Note: the PDK is modified. The flow below ran on IHP SG13G2 with a modified .lib file, in which the cells' delays, pin capacitances and power were randomly rescaled. The results are therefore not those of the original IHP SG13G2. The other PDK files (.lef, .gds, wire RC) are unchanged.

==> config.mk <==
export PLATFORM = ihp-sg13g2
export DESIGN_NAME = dmt_timing_generate_param_flat
export DESIGN_NICKNAME = d
export VERILOG_FILES = /design/src/rtl/dmt_timing_generate_param_if.sv /design/src/rtl/dmt_timing_generate_param.sv /design/src/flat_wrapper.sv
export SDC_FILE = /design/constraint.sdc
export NUM_CORES = 1
export LEC_CHECK = 0
export BUFFER_PORTS_ARGS = -buffer_cell sg13g2_buf_2
export CELL_PAD_IN_SITES_DETAIL_PLACEMENT = 2
export CELL_PAD_IN_SITES_GLOBAL_PLACEMENT = 2
export CORE_UTILIZATION = 40
export CTS_CLUSTER_SIZE = 6
export DETAILED_ROUTE_END_ITERATION = 7
export LIB_FILES = /design/modified/sg13g2_stdcell_typ_1p20V_25C.lib
export PLACE_DENSITY = 0.78
export SLEW_MARGIN = 20
export SYNTH_ARGS = -nofsm -noshare
export SYNTH_HDL_FRONTEND = slang
export SYNTH_SLANG_ARGS = --single-unit
==> constraint.sdc <==
create_clock -name pixe_clk -period 2.87 [get_ports pixe_clk]
set_clock_uncertainty 0.05 [all_clocks]
set_input_delay 0.1435 -clock pixe_clk [delete_from_list [all_inputs] [get_ports pixe_clk]]
set_output_delay 0.1435 -clock pixe_clk [all_outputs]
set_load 0.005 [all_outputs]
==> src/rtl/dmt_timing_generate_param_if.sv <==
// Video timing bundle between the timing generator and the TMDS/frame-buffer side.
// The generator drives the timing outputs; the consumer side drives the run enable.
interface dmt_timing_generate_param_if #(
   parameter int CNT_W = 12
);
   logic             en;
   logic             hsync;
   logic             vsycn;
   logic             de;
   logic             req;
   logic [CNT_W-1:0] req_x;
   logic [CNT_W-1:0] req_y;
   logic             frame_start;

   modport master (
      input  en,
      output hsync, vsycn, de, req, req_x, req_y, frame_start
   );

   modport slave (
      output en,
      input  hsync, vsycn, de, req, req_x, req_y, frame_start
   );
endinterface

==> src/rtl/dmt_timing_generate_param.sv <==
// Parameter-driven DMT/CEA timing generator: hsync/vsycn/de plus a leading pixel-fetch
// request with coordinates, a frame-start pulse and frame-boundary run/stop control.
module dmt_timing_generate_param #(
   parameter int CNT_W    = 12,
   parameter int H_ACTIVE = 1280,
   parameter int H_FP     = 110,
   parameter int H_SYNC   = 40,
   parameter int H_BP     = 220,
   parameter int V_ACTIVE = 720,
   parameter int V_FP     = 5,
   parameter int V_SYNC   = 5,
   parameter int V_BP     = 20,
   parameter bit HS_POL   = 1'b1,
   parameter bit VS_POL   = 1'b1,
   parameter int REQ_LEAD = 2
) (
   input  logic                               pixe_clk,
   input  logic                               rest,
   dmt_timing_generate_param_if.master        tim
);

   localparam int H_TOTAL = H_SYNC + H_BP + H_ACTIVE + H_FP;
   localparam int V_TOTAL = V_SYNC + V_BP + V_ACTIVE + V_FP;

   localparam logic [CNT_W-1:0] H_LAST     = CNT_W'(H_TOTAL - 1);
   localparam logic [CNT_W-1:0] V_LAST     = CNT_W'(V_TOTAL - 1);
   localparam logic [CNT_W-1:0] H_SYNC_END = CNT_W'(H_SYNC);
   localparam logic [CNT_W-1:0] V_SYNC_END = CNT_W'(V_SYNC);
   localparam logic [CNT_W-1:0] H_ACT_BEG  = CNT_W'(H_SYNC + H_BP);
   localparam logic [CNT_W-1:0] H_ACT_END  = CNT_W'(H_SYNC + H_BP + H_ACTIVE);
   localparam logic [CNT_W-1:0] V_ACT_BEG  = CNT_W'(V_SYNC + V_BP);
   localparam logic [CNT_W-1:0] V_ACT_END  = CNT_W'(V_SYNC + V_BP + V_ACTIVE);

   // One extra bit so hcnt+REQ_LEAD cannot wrap before the window compare.
   localparam logic [CNT_W:0]   REQ_BEG    = (CNT_W+1)'(H_SYNC + H_BP);
   localparam logic [CNT_W:0]   REQ_END    = (CNT_W+1)'(H_SYNC + H_BP + H_ACTIVE);
   localparam logic [CNT_W:0]   LEAD       = (CNT_W+1)'(REQ_LEAD);

   typedef enum logic {
      ST_IDLE = 1'b0,
      ST_RUN  = 1'b1
   } state_t;

   state_t           state_reg, state_next;
   logic [CNT_W-1:0] hcnt_reg, vcnt_reg;
   logic             frame_end;
   logic             running;

   logic             hsync_reg, hsync_next;
   logic             vsycn_reg, vsycn_next;
   logic             de_reg, de_next;
   logic             req_reg, req_next;
   logic [CNT_W-1:0] req_x_reg, req_x_next;
   logic [CNT_W-1:0] req_y_reg, req_y_next;
   logic             frame_start_reg, frame_start_next;

   logic [CNT_W:0]   h_lead;
   logic             v_act;

   assign running   = (state_reg == ST_RUN);
   assign frame_end = (hcnt_reg == H_LAST) && (vcnt_reg == V_LAST);

   always_ff @(posedge pixe_clk) begin
      if (rest) begin
         state_reg <= ST_IDLE;
      end else begin
         state_reg <= state_next;
      end
   end

   // en only matters while idle or on the last cycle of a frame.
   always_comb begin
      state_next = state_reg;
      case (state_reg)
         ST_IDLE: if (tim.en) state_next = ST_RUN;
         ST_RUN:  if (frame_end && !tim.en) state_next = ST_IDLE;
         default: state_next = ST_IDLE;
      endcase
   end

   always_ff @(posedge pixe_clk) begin
      if (rest) begin
         hcnt_reg <= '0;
         vcnt_reg <= '0;
      end else if (running) begin
         if (hcnt_reg == H_LAST) begin
            hcnt_reg <= '0;
            vcnt_reg <= (vcnt_reg == V_LAST) ? '0 : vcnt_reg + 1'b1;
         end else begin
            hcnt_reg <= hcnt_reg + 1'b1;
         end
      end
   end

   assign h_lead = {1'b0, hcnt_reg} + LEAD;
   assign v_act  = (vcnt_reg >= V_ACT_BEG) && (vcnt_reg < V_ACT_END);

   always_comb begin
      hsync_next       = ~HS_POL;
      vsycn_next       = ~VS_POL;
      de_next          = 1'b0;
      req_next         = 1'b0;
      req_x_next       = '0;
      req_y_next       = '0;
      frame_start_next = 1'b0;
      if (running) begin
         if (hcnt_reg < H_SYNC_END) hsync_next = HS_POL;
         if (vcnt_reg < V_SYNC_END) vsycn_next = VS_POL;
         de_next          = v_act && (hcnt_reg >= H_ACT_BEG) && (hcnt_reg < H_ACT_END);
         req_next         = v_act && (h_lead >= REQ_BEG) && (h_lead < REQ_END);
         frame_start_next = (hcnt_reg == '0) && (vcnt_reg == '0);
         if (req_next) begin
            req_x_next = CNT_W'(h_lead - REQ_BEG);
            req_y_next = vcnt_reg - V_ACT_BEG;
         end
      end
   end

   always_ff @(posedge pixe_clk) begin
      if (rest) begin
         hsync_reg       <= ~HS_POL;
         vsycn_reg       <= ~VS_POL;
         de_reg          <= 1'b0;
         req_reg         <= 1'b0;
         req_x_reg       <= '0;
         req_y_reg       <= '0;
         frame_start_reg <= 1'b0;
      end else begin
         hsync_reg       <= hsync_next;
         vsycn_reg       <= vsycn_next;
         de_reg          <= de_next;
         req_reg         <= req_next;
         req_x_reg       <= req_x_next;
         req_y_reg       <= req_y_next;
         frame_start_reg <= frame_start_next;
      end
   end

   assign tim.hsync       = hsync_reg;
   assign tim.vsycn       = vsycn_reg;
   assign tim.de          = de_reg;
   assign tim.req         = req_reg;
   assign tim.req_x       = req_x_reg;
   assign tim.req_y       = req_y_reg;
   assign tim.frame_start = frame_start_reg;

endmodule
==> src/flat_wrapper.sv <==
// flat-port wrapper written by rule: the top's interface ports become plain ports
module dmt_timing_generate_param_flat 
#(
   parameter int CNT_W    = 12,
   parameter int H_ACTIVE = 1280,
   parameter int H_FP     = 110,
   parameter int H_SYNC   = 40,
   parameter int H_BP     = 220,
   parameter int V_ACTIVE = 720,
   parameter int V_FP     = 5,
   parameter int V_SYNC   = 5,
   parameter int V_BP     = 20,
   parameter bit HS_POL   = 1'b1,
   parameter bit VS_POL   = 1'b1,
   parameter int REQ_LEAD = 2
)
  (pixe_clk, rest, tim_en, tim_hsync, tim_vsycn, tim_de, tim_req, tim_req_x, tim_req_y, tim_frame_start);
  dmt_timing_generate_param_if #(.CNT_W(CNT_W)) tim_i ();
  input  logic pixe_clk;
  input  logic rest;
  input wire logic [$bits(tim_i.en)-1:0] tim_en;
  output wire logic [$bits(tim_i.hsync)-1:0] tim_hsync;
  output wire logic [$bits(tim_i.vsycn)-1:0] tim_vsycn;
  output wire logic [$bits(tim_i.de)-1:0] tim_de;
  output wire logic [$bits(tim_i.req)-1:0] tim_req;
  output wire logic [$bits(tim_i.req_x)-1:0] tim_req_x;
  output wire logic [$bits(tim_i.req_y)-1:0] tim_req_y;
  output wire logic [$bits(tim_i.frame_start)-1:0] tim_frame_start;
  assign tim_i.en = tim_en;
  assign tim_hsync = tim_i.hsync;
  assign tim_vsycn = tim_i.vsycn;
  assign tim_de = tim_i.de;
  assign tim_req = tim_i.req;
  assign tim_req_x = tim_i.req_x;
  assign tim_req_y = tim_i.req_y;
  assign tim_frame_start = tim_i.frame_start;
  dmt_timing_generate_param #(.CNT_W(CNT_W), .H_ACTIVE(H_ACTIVE), .H_FP(H_FP), .H_SYNC(H_SYNC), .H_BP(H_BP), .V_ACTIVE(V_ACTIVE), .V_FP(V_FP), .V_SYNC(V_SYNC), .V_BP(V_BP), .HS_POL(HS_POL), .VS_POL(VS_POL), .REQ_LEAD(REQ_LEAD)) u_core (.pixe_clk(pixe_clk), .rest(rest), .tim(tim_i));
endmodule
==> ihp-sg13g2_excerpts/config.mk <==
# Some lines of ihp-sg13g2/config.mk
# A value set with ?= is a default, which the design's own settings replace.
export DONT_USE_CELLS += \
sg13g2_lgcp_1 \
sg13g2_sighold \
sg13g2_slgcp_1 \
sg13g2_dfrbp_2
export MIN_ROUTING_LAYER    ?= Metal2
export MAX_ROUTING_LAYER    ?= Metal5
==> ihp-sg13g2_excerpts/tech.lef <==
# Some lines of ihp-sg13g2/lef/sg13g2_tech.lef
LAYER Metal1
  TYPE ROUTING ;
  DIRECTION HORIZONTAL ;
  PITCH 0.42 ;
  WIDTH 0.16 ;
END Metal1
LAYER Metal2
  TYPE ROUTING ;
  DIRECTION VERTICAL ;
  PITCH 0.48 ;
  WIDTH 0.20 ;
END Metal2
LAYER Metal3
  TYPE ROUTING ;
  DIRECTION HORIZONTAL ;
  PITCH 0.42 ;
  WIDTH 0.20 ;
END Metal3
LAYER Metal4
  TYPE ROUTING ;
  DIRECTION VERTICAL ;
  PITCH 0.48 ;
  WIDTH 0.20 ;
END Metal4
LAYER Metal5
  TYPE ROUTING ;
  DIRECTION HORIZONTAL ;
  PITCH 0.42 ;
  WIDTH 0.20 ;
END Metal5
# Some lines of ihp-sg13g2/lef/sg13g2_stdcell.lef
SITE CoreSite
  CLASS CORE ;
  SIZE 0.48 BY 3.78 ;
END CoreSite
==> ihp-sg13g2_excerpts/setRC.tcl <==
# Some lines of ihp-sg13g2/setRC.tcl
# Resistance in kohm and capacitance in pF, per um of wire. Final timing uses extracted values instead.
set_layer_rc -layer Metal2 -resistance 2.53519E-03 -capacitance 1.69121E-04
set_layer_rc -layer Metal3 -resistance 1.54329E-03 -capacitance 1.82832E-04
set_layer_rc -layer Metal4 -resistance 6.31424E-04 -capacitance 1.66454E-04
set_layer_rc -layer Metal5 -resistance 6.84051E-04 -capacitance 8.57431E-05
set_wire_rc -signal -resistance 2.07259E-03 -capacitance 1.73072E-04
set_wire_rc -clock -resistance 2.48603E-03 -capacitance 1.44812E-04
==> ihp-sg13g2_excerpts/modified/cells.lib <==
/* modified .lib (not the original values) */
/* An excerpt, not the whole library; the values are the modified ones that the flow read. Cells:
   for some kinds of gate, the type with the most instances after synthesis. It also covers part of
   the worst setup path after layout. Delay tables are given for some arcs of that path, cut to the
   rows and columns near its slews and loads. Where several tables fit an arc's edges, the slowest
   sets its delay; tables that set no delay on this path are left out. The other tables are samples,
   cut to their first index points. Everything else is left out. */
/* /design/modified/sg13g2_stdcell_typ_1p20V_25C.lib (modified) */
library (sg13g2_stdcell_typ_1p20V_25C) {
  delay_model : table_lookup;
  capacitive_load_unit (1,pf);
  leakage_power_unit : "1pW";
  time_unit : "1ns";
  voltage_unit : "1V";
  input_threshold_pct_fall : 50;
  input_threshold_pct_rise : 50;
  nom_voltage : 1.2;
  output_threshold_pct_fall : 50;
  output_threshold_pct_rise : 50;
  slew_lower_threshold_pct_fall : 20;
  slew_lower_threshold_pct_rise : 20;
  slew_upper_threshold_pct_fall : 80;
  slew_upper_threshold_pct_rise : 80;
  power_lut_template (POWER_7x7ds1) {
    variable_1 : input_transition_time;
    variable_2 : total_output_net_capacitance;
  }
  lu_table_template (TIMING_DELAY_7x7ds1) {
    variable_1 : input_net_transition;
    variable_2 : total_output_net_capacitance;
  }
  power_lut_template (passive_POWER_7x1ds1) {
    variable_1 : input_transition_time;
  }
  cell (sg13g2_a21oi_1) {
    area : 9.072;
    cell_leakage_power : 51.5147;
    pin (Y) {
      direction : "output";
      function : "!((A1*A2)+B1)";
      max_capacitance : 0.3;
      timing () {
        related_pin : "A1";
        timing_sense : negative_unate;
        timing_type : combinational;
        cell_rise (TIMING_DELAY_7x7ds1) {
          index_1 ("0.0186, 0.0966, 0.174");
          index_2 ("0.001, 0.0234");
          values ( \
            "0.0497248, 0.189425", \
            "0.0770067, 0.223832", \
            "0.0919408, 0.252759" \
          );
        }
      }
    }
    pin (A1) {
      direction : "input";
      capacitance : 0.00277281;
    }
    pin (A2) {
      direction : "input";
      capacitance : 0.00280553;
    }
    pin (B1) {
      direction : "input";
      capacitance : 0.00264803;
    }
  }
  cell (sg13g2_and4_1) {
    area : 14.5152;
    cell_leakage_power : 100.26;
    pin (X) {
      direction : "output";
      function : "(A*B*C*D)";
      max_capacitance : 0.3;
      timing () {
        related_pin : "A";
        timing_sense : positive_unate;
        timing_type : combinational;
        cell_rise (TIMING_DELAY_7x7ds1) {
          index_1 ("0.0186, 0.0966");
          index_2 ("0.001, 0.0234");
          values ( \
            "0.195707, 0.338238", \
            "0.247439, 0.39115" \
          );
        }
      }
    }
    pin (A) {
      direction : "input";
      capacitance : 0.00189582;
    }
    pin (B) {
      direction : "input";
      capacitance : 0.00199663;
    }
    pin (C) {
      direction : "input";
      capacitance : 0.00199295;
    }
    pin (D) {
      direction : "input";
      capacitance : 0.00199932;
    }
  }
  cell (sg13g2_buf_1) {
    area : 7.2576;
    cell_leakage_power : 78.3251;
    pin (X) {
      direction : "output";
      function : "A";
      max_capacitance : 0.3;
      timing () {
        related_pin : "A";
        timing_sense : positive_unate;
        timing_type : combinational;
        cell_rise (TIMING_DELAY_7x7ds1) {
          index_1 ("0.0186, 0.0966");
          index_2 ("0.001, 0.0234");
          values ( \
            "0.054174, 0.125693", \
            "0.090442, 0.162659" \
          );
        }
      }
    }
    pin (A) {
      direction : "input";
      capacitance : 0.00192388;
    }
  }
  cell (sg13g2_dfrbpq_1) {
    area : 48.9888;
    cell_leakage_power : 408.413;
    pin (Q) {
      direction : "output";
      function : "IQ";
      max_capacitance : 0.3;
      timing () {
        related_pin : "CLK";
        timing_sense : non_unate;
        timing_type : rising_edge;
        cell_rise (TIMING_DELAY_7x7ds1) {
          index_1 ("0.0186, 0.0966, 0.174");
          index_2 ("0.0234, 0.039, 0.0648");
          values ( \
            "0.383292, 0.458229, 0.582564", \
            "0.449284, 0.524422, 0.648138", \
            "0.493482, 0.568601, 0.692298" \
          );
        }
      }
    }
    pin (CLK) {
      direction : "input";
      capacitance : 0.00216035;
      internal_power () {
        rise_power (passive_POWER_7x1ds1) {
          index_1 ("0.0186, 0.0966, 0.174");
          values ( \
            "0.0101631, 0.00980766, 0.00983195" \
          );
        }
      }
    }
    pin (D) {
      direction : "input";
      capacitance : 0.0011073;
    }
    pin (RESET_B) {
      direction : "input";
      capacitance : 0.00396759;
    }
    ff (IQ,IQN) {
      clear : "RESET_B'";
      clocked_on : "CLK";
      next_state : "D";
    }
  }
  cell (sg13g2_inv_1) {
    area : 5.4432;
    cell_leakage_power : 38.432;
    pin (Y) {
      direction : "output";
      function : "!(A)";
      max_capacitance : 0.3;
      timing () {
        related_pin : "A";
        timing_sense : negative_unate;
        timing_type : combinational;
        cell_rise (TIMING_DELAY_7x7ds1) {
          index_1 ("0.0186, 0.0966");
          index_2 ("0.001, 0.0234, 0.039");
          values ( \
            "0.0267341, 0.110366, 0.166578", \
            "0.0517834, 0.165593, 0.224045" \
          );
        }
      }
    }
    pin (A) {
      direction : "input";
      capacitance : 0.00255203;
    }
  }
  cell (sg13g2_mux2_1) {
    area : 18.144;
    cell_leakage_power : 224.168;
    pin (X) {
      direction : "output";
      function : "(!S*A0)+(S*A1)";
      max_capacitance : 0.3;
      timing () {
        related_pin : "A0";
        timing_sense : positive_unate;
        timing_type : combinational;
        cell_rise (TIMING_DELAY_7x7ds1) {
          index_1 ("0.0186, 0.0966");
          index_2 ("0.001, 0.0234, 0.039");
          values ( \
            "0.0793178, 0.150218, 0.194784", \
            "0.114972, 0.186207, 0.23087" \
          );
        }
      }
    }
    pin (A0) {
      direction : "input";
      capacitance : 0.00239127;
    }
    pin (A1) {
      direction : "input";
      capacitance : 0.00248076;
    }
    pin (S) {
      direction : "input";
      capacitance : 0.00434327;
    }
  }
  cell (sg13g2_nand2_1) {
    area : 7.2576;
    cell_leakage_power : 56.0595;
    pin (Y) {
      direction : "output";
      function : "!(A*B)";
      max_capacitance : 0.3;
      timing () {
        related_pin : "A";
        timing_sense : negative_unate;
        timing_type : combinational;
        cell_fall (TIMING_DELAY_7x7ds1) {
          index_1 ("0.174, 0.3294, 0.6408");
          index_2 ("0.0234, 0.039, 0.0648");
          values ( \
            "0.201198, 0.27019, 0.377409", \
            "0.257155, 0.338092, 0.455491", \
            "0.339725, 0.442995, 0.58445" \
          );
        }
      }
    }
    pin (A) {
      direction : "input";
      capacitance : 0.00259734;
    }
    pin (B) {
      direction : "input";
      capacitance : 0.00268031;
    }
  }
  cell (sg13g2_nor2_1) {
    area : 7.2576;
    cell_leakage_power : 40.6325;
    pin (Y) {
      direction : "output";
      function : "!(A+B)";
      max_capacitance : 0.3;
      internal_power () {
        related_pin : "B";
        rise_power (POWER_7x7ds1) {
          index_1 ("0.0186, 0.0966, 0.174");
          index_2 ("0.001, 0.0234, 0.039");
          values ( \
            "0.00171762, 0.00203889, 0.00204082", \
            "0.00165348, 0.00184412, 0.00187143", \
            "0.00177197, 0.00182711, 0.00184175" \
          );
        }
      }
    }
    pin (A) {
      direction : "input";
      capacitance : 0.00337515;
    }
    pin (B) {
      direction : "input";
      capacitance : 0.00324016;
    }
  }
  cell (sg13g2_nor2_2) {
    area : 10.8864;
    pin (Y) {
      direction : "output";
      function : "!(A+B)";
      max_capacitance : 0.3;
      timing () {
        related_pin : "B";
        timing_sense : negative_unate;
        timing_type : combinational;
        cell_rise (TIMING_DELAY_7x7ds1) {
          index_1 ("0.0966, 0.174, 0.3294");
          index_2 ("0.001, 0.0234, 0.039");
          values ( \
            "0.0866626, 0.223847, 0.302274", \
            "0.104405, 0.27151, 0.356874", \
            "0.129011, 0.344395, 0.448034" \
          );
        }
      }
    }
    pin (A) {
      direction : "input";
      capacitance : 0.00644169;
    }
    pin (B) {
      direction : "input";
      capacitance : 0.0062208;
    }
  }
  cell (sg13g2_nor4_2) {
    area : 21.7728;
    pin (Y) {
      direction : "output";
      function : "!(A+B+C+D)";
      max_capacitance : 0.6;
      timing () {
        related_pin : "C";
        timing_sense : negative_unate;
        timing_type : combinational;
        cell_rise (TIMING_DELAY_7x7ds1) {
          index_1 ("0.0966, 0.174, 0.3294");
          index_2 ("0.001, 0.0468");
          values ( \
            "0.193477, 0.659617", \
            "0.220214, 0.700421", \
            "0.258564, 0.7831" \
          );
        }
      }
    }
    pin (A) {
      direction : "input";
      capacitance : 0.00639236;
    }
    pin (B) {
      direction : "input";
      capacitance : 0.00634605;
    }
    pin (C) {
      direction : "input";
      capacitance : 0.00629599;
    }
    pin (D) {
      direction : "input";
      capacitance : 0.00614271;
    }
  }
  cell (sg13g2_o21ai_1) {
    area : 9.072;
    cell_leakage_power : 97.5128;
    pin (Y) {
      direction : "output";
      function : "!((A1+A2)*B1)";
      max_capacitance : 0.3;
      timing () {
        related_pin : "A1";
        timing_sense : negative_unate;
        timing_type : combinational;
        cell_rise (TIMING_DELAY_7x7ds1) {
          index_1 ("0.0186, 0.0966");
          index_2 ("0.001, 0.0234, 0.039");
          values ( \
            "0.0828835, 0.277297, 0.41042", \
            "0.118232, 0.31748, 0.450953" \
          );
        }
      }
    }
    pin (A1) {
      direction : "input";
      capacitance : 0.00252866;
    }
    pin (A2) {
      direction : "input";
      capacitance : 0.00250545;
    }
    pin (B1) {
      direction : "input";
      capacitance : 0.00240722;
    }
  }
  cell (sg13g2_or3_1) {
    area : 12.7008;
    cell_leakage_power : 68.2769;
    pin (X) {
      direction : "output";
      function : "(A+B+C)";
      max_capacitance : 0.3;
      timing () {
        related_pin : "A";
        timing_sense : positive_unate;
        timing_type : combinational;
        cell_rise (TIMING_DELAY_7x7ds1) {
          index_1 ("0.0186, 0.0966, 0.174");
          index_2 ("0.001, 0.0234, 0.039");
          values ( \
            "0.0865056, 0.177144, 0.235715", \
            "0.141292, 0.232459, 0.290977", \
            "0.17854, 0.27117, 0.329637" \
          );
        }
      }
    }
    pin (A) {
      direction : "input";
      capacitance : 0.00249046;
    }
    pin (B) {
      direction : "input";
      capacitance : 0.00242652;
    }
    pin (C) {
      direction : "input";
      capacitance : 0.00230696;
    }
  }
  cell (sg13g2_tiehi) {
    area : 7.2576;
    cell_leakage_power : 52.8402;
    pin (L_HI) {
      direction : "output";
      function : "1";
    }
  }
  cell (sg13g2_xor2_1) {
    area : 14.5152;
    cell_leakage_power : 110.89;
    pin (X) {
      direction : "output";
      function : "(A^B)";
      max_capacitance : 0.3;
      timing () {
        related_pin : "B";
        timing_sense : positive_unate;
        timing_type : combinational;
        when : "!A";
        cell_fall (TIMING_DELAY_7x7ds1) {
          index_1 ("0.174, 0.3294");
          index_2 ("0.001, 0.0234");
          values ( \
            "0.221499, 0.327614", \
            "0.271521, 0.382816" \
          );
        }
      }
      internal_power () {
        related_pin : "B";
        rise_power (POWER_7x7ds1) {
          index_1 ("0.0186, 0.0966, 0.174");
          index_2 ("0.001, 0.0234");
          values ( \
            "0.00756998, 0.00712394", \
            "0.0068276, 0.00676847", \
            "0.00666179, 0.00668436" \
          );
        }
      }
    }
    pin (A) {
      direction : "input";
      capacitance : 0.00505584;
    }
    pin (B) {
      direction : "input";
      capacitance : 0.00451934;
    }
  }
}
(results with the modified .lib)
The excerpt's cells in the synthesized netlist
- cells by type (library cell ; count ; area (µm²)):
    dfrbpq_1 ; 54 ; 2645.4
    nor2_1 ; 39 ; 283.0
    nand2_1 ; 20 ; 145.2
    xor2_1 ; 18 ; 261.3
    a21oi_1 ; 15 ; 136.1
    o21ai_1 ; 12 ; 108.9
    buf_1 ; 9 ; 65.3
    inv_1 ; 6 ; 32.7
    or3_1 ; 5 ; 63.5
    and4_1 ; 4 ; 58.1
    nor4_2 ; 2 ; 43.5
    mux2_1 ; 1 ; 18.1
    nor2_2 ; 1 ; 10.9
    tiehi ; 1 ; 7.3
    other types (21) ; 89 ; 1017.8
    total ; 276 ; 4897.0

Slew, load and delay along the final worst setup path
With extracted wires. A load is pins plus wire; the timer also models wire resistance, so a delay can differ from the table's value at that load.
- kind: reg-to-reg
- launch clock arrival: 0.2441 ns
- arc by arc (library cell ; arc ; edge in and out ; wire delay to the input (ns) ; slew at the input (ns) ; fanout ; load capacitance (pF) ; cell delay (ns)):
    dfrbpq_1 ; CLK -> Q ; rise -> rise ; 0.0000 ; 0.0480 ; 8 ; 0.0327 ; 0.4527
    nand2_1 ; A -> Y ; rise -> fall ; 0.0002 ; 0.2385 ; 8 ; 0.0428 ; 0.3142
    nor4_2 ; C -> Y ; fall -> rise ; 0.0007 ; 0.2705 ; 8 ; 0.0363 ; 0.6353
    nand4_1 ; A -> Y ; rise -> fall ; 0.0007 ; 0.6141 ; 3 ; 0.0133 ; 0.3214
    xor2_1 ; B -> X ; fall -> fall ; 0.0001 ; 0.2684 ; 1 ; 0.0070 ; 0.2812
    nor2_2 ; B -> Y ; fall -> rise ; 0.0001 ; 0.1646 ; 1 ; 0.0018 ; 0.1081
- arrival: 2.3586 ns
- required time: 2.8450 ns
- setup slack: 0.4863 ns

(results with the modified .lib)
==> flow_summary.ini <==
[global_routing]
overflow = 0
antenna_found_initial = 0
grt_max_degree = 9
grt_pass1_wl_mm = 14.81
globalRouteTotalUtil = 0.06204
grt_pass1_vias = 2244

[placement]
gp_congestion = 0.4725
dp_hpwl_mm = 7.026
portBuffers = 31

[route]
wire_per_inst_um = 24.98
drt_wl_total_mm = 9.119
drc_errors = 0
vias = 2002
drtIter0Drc = 105
viasPerCell = 5.485
antenna_left = 0
drtPass1Iterations = 4

[floorplanning]
die_h_um = 145.6
n_tap_cell = 0
die-area_mm2 = 0.02121
die_w_um = 145.6
initial_core_util = 0.4209
rows = 28
core_area_mm2 = 0.01163
ios = 32

[clock_network]
post-cts-setup-buffer-count = 0
ctsResizeCount = 0
cts_tree = built
clk_latency_ns = 0.25
cts_root_buf = buf_4
path_clk_slew_ns = 0.05
cts_buffer_depth = 2
htree_levels = 3
cts_sinks = 54
cts_hold_buf = 0
cts_buffers = 9

[synth]
syn_inst = 276
synth_top_area_cell = dfrbpq_1
syn_area_mm2 = 0.004897
yosysSeqAreaShare = 0.5402
synth_seq_cells = 54
ys_types = 35
ys_warn_count = 1
netlist.area_leader.share = 0.5402
ys.flop_type = dfrbpq_1
synthTopCellsByArea = dfrbpq_1, nor2_1, xor2_1
syn_avg_cell_area_um2 = 17.74

[setup_path]
cp_max_fo = 8
required_ns = 2.84
slowest_stage = nor4_2
crit_buf_inv = 0
critPathTopFamily = simple AND/OR/NAND/NOR gates
critPathArrivalTime_ns = 2.36
critical_path.max_stage_delay_ns = 0.64
startpoint_type = register
timing_worst_setup_path_type = register to register
endpoint_kind = register
path_cells = nand2_1, nor4_2, nand4_1, xor2_1, nor2_2

[layout]
layout.nets = 368
n_antenna_cell = 0
final_core_util = 0.4769
syn2layout_area_growth_pct = 13.30
most-common-layout-cells = dfrbpq_1, tiehi, nor2_1
drive_gt1_frac = 0.1260

[sta]
drv_fanout = 0
timing.setup.tns_ns = 0
max_freq_mhz = 419.5
hold_violations = 0
finalCritPeriodShare = 0.8306
final.min_clock_period_ns = 2.384
rsz0062_at_grt = no
setup_viol_count_final = 0
slew_violations = 0
worst_slew_pin_slew_ns = 0.6141
maxSlewHeadroom = 0.7551

[pwr]
p_per_area_mw_per_mm2 = 222.8
ir_worst_vdd_uv = 1823
p_leak_nw = 340.8
total_power_w = 0.001236

[status]
status = finished clean

[worst_hold_path]
worst_hold_path_type = primary input to register

[run]
drv_cap = 0
-- logic make-up after synthesis --
group	share of synthesized area
other	0.002964
xor gates and xnor gates	0.07410
buffers and inverters	0.06373
DFF	0.5402
and+or+nand+nor	0.2545
muxes	0.003705
AOI/OAI and AO/OA	0.06076
-- metal layers --
metal / wire length (um) / up-vias / track usage
Metal5: 0 / - / 0
Metal4: 93 / 2 / 0
Metal3: 4090 / 21 / 0.09627
Metal2: 4934 / 884 / 0.1596
Metal1: - / 1095 / -
-- synth_stat cells (5+ instances only) --
cell and number:
dfrbpq_1 54, nor2_1 39, nand2_1 20, xor2_1 18, a21oi_1 15, nand3_1 12, o21ai_1 12, nor3_1 10
buf_1 9, nand4_1 9, nor2b_1 7, nor4_1 7, xnor2_1 7, buf_2 6, inv_1 6, or2_1 5
or3_1 5
-- cell type report --
| type | count | area (um^2) |
|---|---|---|
| tie cells | 57 | 413.7 |
| multi-input cells | 192 | 1925 |
| fillers | 769 | 6086 |
| flip-flops and latches | 54 | 2645 |
| repair buffers | 45 | 382.8 |
| inverters | 6 | 32.66 |
| clock buffers | 11 | 148.8 |
-- where the power goes --
part,total [W],internal (W),switching [W]
clock,0.000259,0.000123,0.000136
sequential,0.000943,0.000939,0.00000411
combinational,0.0000337,0.0000109,0.0000228
-- per-stage QoR --
step	hold WS (ns)	instances	setup slack, ns	area, um^2
after floorplan	0.2984	331	0.8853	5296
after global placement	0.3282	354	0.5510	5400
after detailed placement	0.3344	354	0.5549	5400
after CTS	0.04144	365	0.5285	5548
after global routing	0.04555	365	0.2567	5548
final	0.05501	365	0.4863	5548
-- worst paths after layout --
| check | from | to | slack (ns) | cells past startpoint |
|---|---|---|---|---|
| hold / removal | rest | u_core.vcnt_reg[1] | 0.06 | 2 |
| hold reg to reg | u_core.vcnt_reg[11] | u_core.vcnt_reg[11] | 0.48 | 2 |
| setup reg to reg | u_core.hcnt_reg[0] | u_core.vcnt_reg[9] | 0.49 | 5 |
| setup / recovery | u_core.hcnt_reg[0] | u_core.vcnt_reg[9] | 0.49 | 5 |
(Power assumes the default switching activity.)
